[config.mk]
export PLATFORM = asap7
export DESIGN_NAME = addbit_seq
export DESIGN_NICKNAME = d
export VERILOG_FILES = /design/src/rtl/addbit_seq.sv
export SDC_FILE = /design/constraint.sdc
export NUM_CORES = 1
export LEC_CHECK = 0
export BUFFER_PORTS_ARGS = -buffer_cell BUFx2_ASAP7_75t_R
export CAP_MARGIN = 10
export CORE_MARGIN = 1
export CORE_UTILIZATION = 30
export CORNER = TC
export DETAILED_ROUTE_END_ITERATION = 8
export PLACE_DENSITY = 0.52
export SYNTH_ARGS = -nofsm -noshare
export SYNTH_HDL_FRONTEND = slang
export SYNTH_SLANG_ARGS = --single-unit
[constraint.sdc]
# times in ps, capacitances in fF
create_clock -name clk -period 371 [get_ports clk]
set_input_delay 74.2 -clock clk [delete_from_list [all_inputs] [get_ports clk]]
set_output_delay 74.2 -clock clk [all_outputs]
set_load 5 [all_outputs]
[src/rtl/addbit_seq.sv]
// Multi-cycle ripple adder: {co,sum} = a + b + ci, CHUNK bits per clock, with valid/ready on both sides.
// Optional signed-overflow output ovf is enabled by defining ADDBIT_SEQ_OVERFLOW_EN.
module addbit_seq #(
    parameter int unsigned WIDTH = 8,
    parameter int unsigned CHUNK = 2
) (
    input  logic             clk,
    input  logic             rst,
    input  logic             in_valid,
    output logic             in_ready,
    input  logic [WIDTH-1:0] a,
    input  logic [WIDTH-1:0] b,
    input  logic             ci,
    output logic             out_valid,
    input  logic             out_ready,
    output logic [WIDTH-1:0] sum,
    output logic             co,
    output logic             busy
`ifdef ADDBIT_SEQ_OVERFLOW_EN
    ,
    output logic             ovf
`endif
);

    localparam int unsigned NCHUNK = WIDTH / CHUNK;
    localparam int unsigned CNT_W  = (NCHUNK > 1) ? $clog2(NCHUNK) : 1;

    if (WIDTH < 1 || CHUNK < 1 || CHUNK > WIDTH || (WIDTH % CHUNK) != 0) begin : g_bad_params
        $error("addbit_seq: need 1 <= CHUNK <= WIDTH and WIDTH %% CHUNK == 0");
    end

    typedef enum logic [1:0] {
        IDLE = 2'd0,
        RUN  = 2'd1,
        DONE = 2'd2
    } state_t;

    state_t             state_q, state_d;
    logic [WIDTH-1:0]   a_sh_q, a_sh_d;
    logic [WIDTH-1:0]   b_sh_q, b_sh_d;
    logic [WIDTH-1:0]   sum_q, sum_d;
    logic [CNT_W-1:0]   cnt_q, cnt_d;
    logic               carry_q, carry_d;
    logic               co_q, co_d;
    logic               out_valid_q, out_valid_d;
`ifdef ADDBIT_SEQ_OVERFLOW_EN
    logic               ovf_q, ovf_d;
`endif

    // One chunk of the ripple: low CHUNK bits of each shift register plus running carry
    logic [CHUNK:0]     chunk_res;
    logic [CHUNK-1:0]   chunk_s;
    logic               chunk_c;
    logic               last_chunk;

    assign chunk_res  = (CHUNK+1)'(a_sh_q[CHUNK-1:0]) + (CHUNK+1)'(b_sh_q[CHUNK-1:0])
                      + (CHUNK+1)'(carry_q);
    assign chunk_s    = chunk_res[CHUNK-1:0];
    assign chunk_c    = chunk_res[CHUNK];
    assign last_chunk = (cnt_q == CNT_W'(NCHUNK - 1));

    // Next-state and datapath update
    always_comb begin
        state_d     = state_q;
        a_sh_d      = a_sh_q;
        b_sh_d      = b_sh_q;
        sum_d       = sum_q;
        cnt_d       = cnt_q;
        carry_d     = carry_q;
        co_d        = co_q;
        out_valid_d = out_valid_q;
`ifdef ADDBIT_SEQ_OVERFLOW_EN
        ovf_d       = ovf_q;
`endif
        unique case (state_q)
            IDLE: begin
                if (in_valid) begin
                    a_sh_d  = a;
                    b_sh_d  = b;
                    carry_d = ci;
                    cnt_d   = '0;
                    state_d = RUN;
                end
            end
            RUN: begin
                // New chunk enters at the top; after NCHUNK shifts sum is fully aligned
                sum_d   = WIDTH'({chunk_s, sum_q} >> CHUNK);
                a_sh_d  = a_sh_q >> CHUNK;
                b_sh_d  = b_sh_q >> CHUNK;
                carry_d = chunk_c;
                cnt_d   = cnt_q + CNT_W'(1);
                if (last_chunk) begin
                    co_d        = chunk_c;
                    out_valid_d = 1'b1;
`ifdef ADDBIT_SEQ_OVERFLOW_EN
                    // Carry into the MSB recovered from the MSB sum bit
                    ovf_d       = chunk_s[CHUNK-1] ^ a_sh_q[CHUNK-1] ^ b_sh_q[CHUNK-1] ^ chunk_c;
`endif
                    state_d     = DONE;
                end
            end
            DONE: begin
                if (out_ready) begin
                    out_valid_d = 1'b0;
`ifdef ADDBIT_SEQ_OVERFLOW_EN
                    ovf_d       = 1'b0;
`endif
                    state_d     = IDLE;
                end
            end
            default: state_d = IDLE;
        endcase
    end

    always_ff @(posedge clk or posedge rst) begin
        if (rst) begin
            state_q     <= IDLE;
            a_sh_q      <= '0;
            b_sh_q      <= '0;
            sum_q       <= '0;
            cnt_q       <= '0;
            carry_q     <= 1'b0;
            co_q        <= 1'b0;
            out_valid_q <= 1'b0;
`ifdef ADDBIT_SEQ_OVERFLOW_EN
            ovf_q       <= 1'b0;
`endif
        end else begin
            state_q     <= state_d;
            a_sh_q      <= a_sh_d;
            b_sh_q      <= b_sh_d;
            sum_q       <= sum_d;
            cnt_q       <= cnt_d;
            carry_q     <= carry_d;
            co_q        <= co_d;
            out_valid_q <= out_valid_d;
`ifdef ADDBIT_SEQ_OVERFLOW_EN
            ovf_q       <= ovf_d;
`endif
        end
    end

    assign in_ready  = (state_q == IDLE);
    assign busy      = (state_q != IDLE);
    assign out_valid = out_valid_q;
    assign sum       = sum_q;
    assign co        = co_q;
`ifdef ADDBIT_SEQ_OVERFLOW_EN
    assign ovf       = ovf_q;
`endif

endmodule
==> results.py, run 1 <==
metrics = {
    "yosys": {
        "ys.flop_type": "DFFASRHQNx1",
        "yosysWarnings": 1,
        "yosys_register_bits": 31,
        "syn-mean-instance-area_um2": 0.156,
        "yosysUniqueCellTypes": 28,
        "synthArstFlopShare": 1.00,
        "syn-cell-area_um2": 22.5,
        "yosysSeqAreaShare": 0.523,
        "synth_cells": 144,
    },
    "floorplan": {
        "ios": 33,
        "die_w_um": 10.7,
        "row_count": 31,
        "start_util": 0.312,
        "core_um2": 71.9,
        "die_h_um": 10.7,
        "dieArea_um2": 113,
    },
    "grt": {
        "grt_start_max_net_pins": 32,
        "grt_overflow": 0,
        "grt_pass1_wl_um": 648,
        "track_usage": 0.0460,
        "grt_pass1_vias": 1463,
    },
    "detailed_routing": {
        "wl_um": 400,
        "wl_per_cell_um": 1.48,
        "drc": 0,
        "dr.pass1.iters": 3,
        "postRouteAntennaNets": 0,
        "wl_m3_um": 177,
        "vias_per_cell": 5.63,
        "vias": 1519,
        "wl_m2_um": 162,
        "wl_m4_um": 38,
        "first_iter_violations": 4,
    },
    "clocking": {
        "cts_resized": 0,
        "cts_setup_buffers": 0,
        "clk_pin_slew_ps": 30,
        "cts_sinks": 31,
        "htreeDepth": 2,
        "cts-buffers-inserted": 5,
        "ctsRootBufferMaster": "BUFx2",
        "hold_buffers": 0,
        "cts_tree": "done",
        "clk_path_buf_depth": 2,
        "insertion_delay_ps": 51,
    },
    "layout": {
        "antennaDiodeCount": 0,
        "multi_input_area_um2": 8.18,
        "fillers": 385,
        "instances_no_fill": 270,
        "layout_common_cells": "INVx1, BUFx2, DFFASRHQNx1, TIEHIx1, AND3x1",
        "syn2layout_area_growth_pct": 25.2,
        "seq_area_um2": 11.8,
        "drive_above_1_share": 0.255,
        "final_nets": 231,
    },
    "worst_setup_path": {
        "required_ps": 297,
        "worstSetupPathType": "register to output port",
        "arrival_ps": 251,
        "path_cells": "AND2x4 > INVx1 > BUFx2",
        "worst_setup_path_end_kind": "output port",
        "reg2regPathDepth": 4,
        "crit_family": "flip-flops",
        "crit_path_start": "state_q[1]",
        "reg2reg_to": "a_sh_q[1]",
        "crit_slowest_cell": "DFFASRHQNx1",
        "r2r-start": "state_q[0]",
        "worstPathMaxFanout": 19,
        "cp.depth": 3,
        "critical-path-max-stage-delay_ps": 104,
        "endpoint": "busy",
        "critPathBufInv": 2,
        "r2r_slack_ps": 102,
        "worst_setup_path_start_kind": "register",
    },
    "pwr": {
        "p_per_area_mw_per_mm2": 19000,
        "p_leak_nw": 15.4,
        "vdd_drop_max_v": 0.00473,
        "p_total_w": 0.000535,
    },
    "place": {
        "hpwl_um": 292,
        "gp_congestion": 0.516,
        "dp_cells": 263,
        "pre_cts_slack_ps": 99.7,
        "port-buffer-count": 32,
    },
    "sta": {
        "tightest_slew_ps": 113,
        "rsz0062_at_grt": "false",
        "finalMaxSlewViolations": 0,
        "fin_crit_ps": 325,
        "finalCritPeriodShare": 0.877,
        "setup_viol": 0,
        "max_freq_mhz": 3070,
        "timing.setup.tns_ps": 0,
        "setup_slack_ps": 45.7,
        "finalHoldViolCount": 0,
        "relSlewSlack": 0.646,
        "finClkSkew_ps": 4.90,
    },
    "run_status": {
        "run_status": "completed",
    },
    "run": {
        "cap_viol_max_count": 0,
    },
    "hold_path": {
        "hold_class": "primary input to register",
    },
}
[registers in the layout (all words and copies together) (netlist names)]
| register | count |
|---|---|
| a_sh_q | 8 |
| b_sh_q | 8 |
| carry_q | 1 |
| cnt_q | 2 |
| co | 1 |
| out_valid | 1 |
| state_q | 2 |
| sum | 8 |
[area by class of cell]
type | count | share of cell area
clock buffers | 7 | 0.0265
inverters | 39 | 0.0628
multi-input cells | 66 | 0.291
flip-flops and latches | 31 | 0.418
well taps | 62 | 0.0643
tie cells | 31 | 0.0482
repair buffers | 34 | 0.0892
[power breakdown]
group           total, W  internal [W]  switching, W  leakage [nW]
Sequential      0.000209      0.000168     0.0000414          5.51
Clock          0.0000662     0.0000339     0.0000322         0.887
Combinational   0.000260      0.000111      0.000149          9.05
Total           0.000535      0.000313      0.000223          15.4
[routing by layer]
metal,up-vias,GRT usage,share of wire
M7,-,0,0
M6,0,0,0
M5,0,0.0206,0.058
M4,26,0.0263,0.095
M3,70,0.0853,0.44
M2,846,0.0949,0.41
M1,577,-,-
[cells in the mapped netlist, types with 2 or more instances]
| library cell | count | area, um2 |
|---|---|---|
| AND2x4 | 2 | 0.292 |
| FAx1 | 2 | 0.408 |
| AO32x1 | 4 | 0.467 |
| AOI221x1 | 13 | 2.65 |
| OA21x2 | 6 | 0.612 |
| INVx1 | 37 | 1.62 |
| DFFASRHQNx1 | 31 | 11.8 |
| BUFx6f | 2 | 0.292 |
| AND3x1 | 16 | 1.40 |
| NAND2x1 | 2 | 0.175 |
| BUFx2 | 3 | 0.219 |
| AOI21x1 | 3 | 0.350 |
| OR3x1 | 8 | 0.700 |
[worst min-delay path by stage]
stage	start	depth (start not counted)	end
after detailed placement	sum[7]	1	sum[7]
after global placement	sum[7]	1	sum[7]
after CTS	b[6]	2	b_sh_q[6]
final	b[6]	2	b_sh_q[6]
after global routing	a[6]	2	a_sh_q[6]
after floorplan	sum[6]	1	sum[6]
[through the flow]
step                       util  hold WS, ps  instance area [um2]
final                     0.391         42.0                 28.1
after global routing      0.391         38.8                 28.1
after CTS                 0.391         41.2                 28.1
after detailed placement  0.381         58.0                 27.4
after global placement    0.381         57.6                 27.4
after floorplan               -         56.1                 23.8
[cell families (layout without fill, tap and decap cells)]
family	Yosys count	in the layout	share of synthesized area
flip-flops	31	31	0.523
AO/OA/AOI/OAI	32	32	0.214
other	1	31	0.00195
adder cells (fa/ha/maj)	2	2	0.0182
buffers and inverters	46	80	0.110
AND/OR/NAND/NOR	32	32	0.132
Power figures use the tool's default switching activity.
==> run 2, diff against run 1 <==
Settings changed: CTS_BUF_LIST set to BUFx16f_ASAP7_75t_R.
==> results.py, run 2 (same netlist as run 1, synthesis figures left out) <==
metrics = {
    "clocking": {
        "cts_resized": 0,
        "cts_tree": "done",
        "clk_pin_slew_ps": 9,
        "ctsRootBufferMaster": "BUFx16f",
        "insertion_delay_ps": 39,
        "hold_buffers": 0,
        "cts_setup_buffers": 0,
        "cts_sinks": 31,
        "htreeDepth": 2,
        "cts-buffers-inserted": 5,
        "clk_path_buf_depth": 2,
    },
    "worst_setup_path": {
        "path_cells": "AND2x4 > INVx1 > BUFx2",
        "reg2reg_to": "b_sh_q[0]",
        "crit_slowest_cell": "DFFASRHQNx1",
        "required_ps": 297,
        "worstPathMaxFanout": 19,
        "r2r_slack_ps": 102,
        "critical-path-max-stage-delay_ps": 98,
        "r2r-start": "state_q[0]",
        "arrival_ps": 235,
        "reg2regPathDepth": 4,
        "worstSetupPathType": "register to output port",
        "worst_setup_path_end_kind": "output port",
        "worst_setup_path_start_kind": "register",
    },
    "sta": {
        "max_freq_mhz": 3230,
        "finalMaxSlewViolations": 0,
        "setup_viol": 0,
        "finClkSkew_ps": 1.91,
        "tightest_slew_ps": 115,
        "relSlewSlack": 0.640,
        "finalHoldViolCount": 0,
        "fin_crit_ps": 310,
        "fin_hold_ws_ps": 57.4,
        "finalCritPeriodShare": 0.835,
        "rsz0062_at_grt": "false",
        "timing.setup.tns_ps": 0,
    },
    "grt": {
        "grt_pass1_wl_um": 655,
        "grt_pass1_vias": 1474,
        "grt_overflow": 0,
        "track_usage": 0.0464,
        "grt_start_max_net_pins": 32,
    },
    "place": {
        "placed_area_um2": 27.4,
        "hpwl_um": 292,
        "gp_congestion": 0.516,
        "port-buffer-count": 32,
        "dp_cells": 263,
    },
    "floorplan": {
        "start_util": 0.312,
        "die_w_um": 10.7,
        "ios": 33,
        "row_count": 31,
        "dieArea_um2": 113,
        "die_h_um": 10.7,
        "core_um2": 71.9,
    },
    "pwr": {
        "p_leak_nw": 17.2,
        "vdd_drop_max_v": 0.00473,
        "p_per_area_mw_per_mm2": 20900,
    },
    "hold_path": {
        "hold_path_end": "sum[7]",
        "hold_start": "sum[7]",
        "hold_path_depth": 1,
        "hold_class": "register to register",
    },
    "detailed_routing": {
        "wl_per_cell_um": 1.49,
        "postRouteAntennaNets": 0,
        "first_iter_violations": 12,
        "dr.pass1.iters": 3,
        "vias_per_cell": 5.59,
        "wl_um": 402,
        "vias": 1509,
        "drc": 0,
    },
    "layout": {
        "syn2layout_area_growth_pct": 29.5,
        "final_common_cell": "INVx1",
        "instances_no_fill": 270,
        "final_nets": 231,
        "antennaDiodeCount": 0,
        "layout_common_cells": "INVx1, BUFx2, DFFASRHQNx1, TIEHIx1, AND3x1",
        "drive_above_1_share": 0.255,
        "design_area_um2": 29.1,
        "final_core_util": 0.405,
    },
    "run_status": {
        "run_status": "completed",
    },
    "run": {
        "cap_viol_max_count": 0,
    },
}
==> run 2: worst max path at each step <==
stage	end	slack, ps	from	cells past startpoint
finish	busy	61	state_q[1]	3
global route	busy	54	state_q[0]	3
CTS	busy	62	state_q[0]	3
detailed placement	b_sh_q[1]	100	state_q[0]	4
global placement	b_sh_q[1]	103	state_q[0]	4
floorplan	busy	131	state_q[0]	3
==> run 2: power breakdown <==
group | leakage (nW) | internal, W | switching, W
combinational | 9.05 | 0.000111 | 0.000149
sequential | 5.51 | 0.000170 | 0.0000416
clock | 2.66 | 0.0000941 | 0.0000425
==> run 2: critical path, delay by kind of cell (launching register included) <==
| kind | cells | cell delay, ps |
|---|---|---|
| DFF | 1 | 98 |
| and+or+nand+nor | 1 | 52 |
| buffers and inverters | 2 | 41 |
==> run 2: metal layers <==
metal	GRT usage	wire length, um	share of wire
M7	0	0	0
M6	0	0	0
M5	0.0206	23	0.057
M4	0.0263	34	0.085
M3	0.0866	184	0.46
M2	0.0952	160	0.40
==> run 2: final cells by class <==
cell class / instances / area, um2
tap: 62 / 1.81
multi-input combinational: 66 / 8.18
timing repair buffer: 34 / 2.51
clock buffer: 5 / 1.60
fill: 381 / 42.8
sequential: 31 / 11.8
clock inverter: 2 / 0.117
inverter: 39 / 1.76
tie: 31 / 1.36
==> run 2: stage by stage <==
stage	power, W	setup slack, ps
2_1_floorplan	0.000437	131
3_3_place_gp	0.000474	103
3_5_place_dp	0.000476	99.7
4_1_cts	0.000613	61.7
5_1_grt	0.000631	54.0
6_report	0.000608	61.3
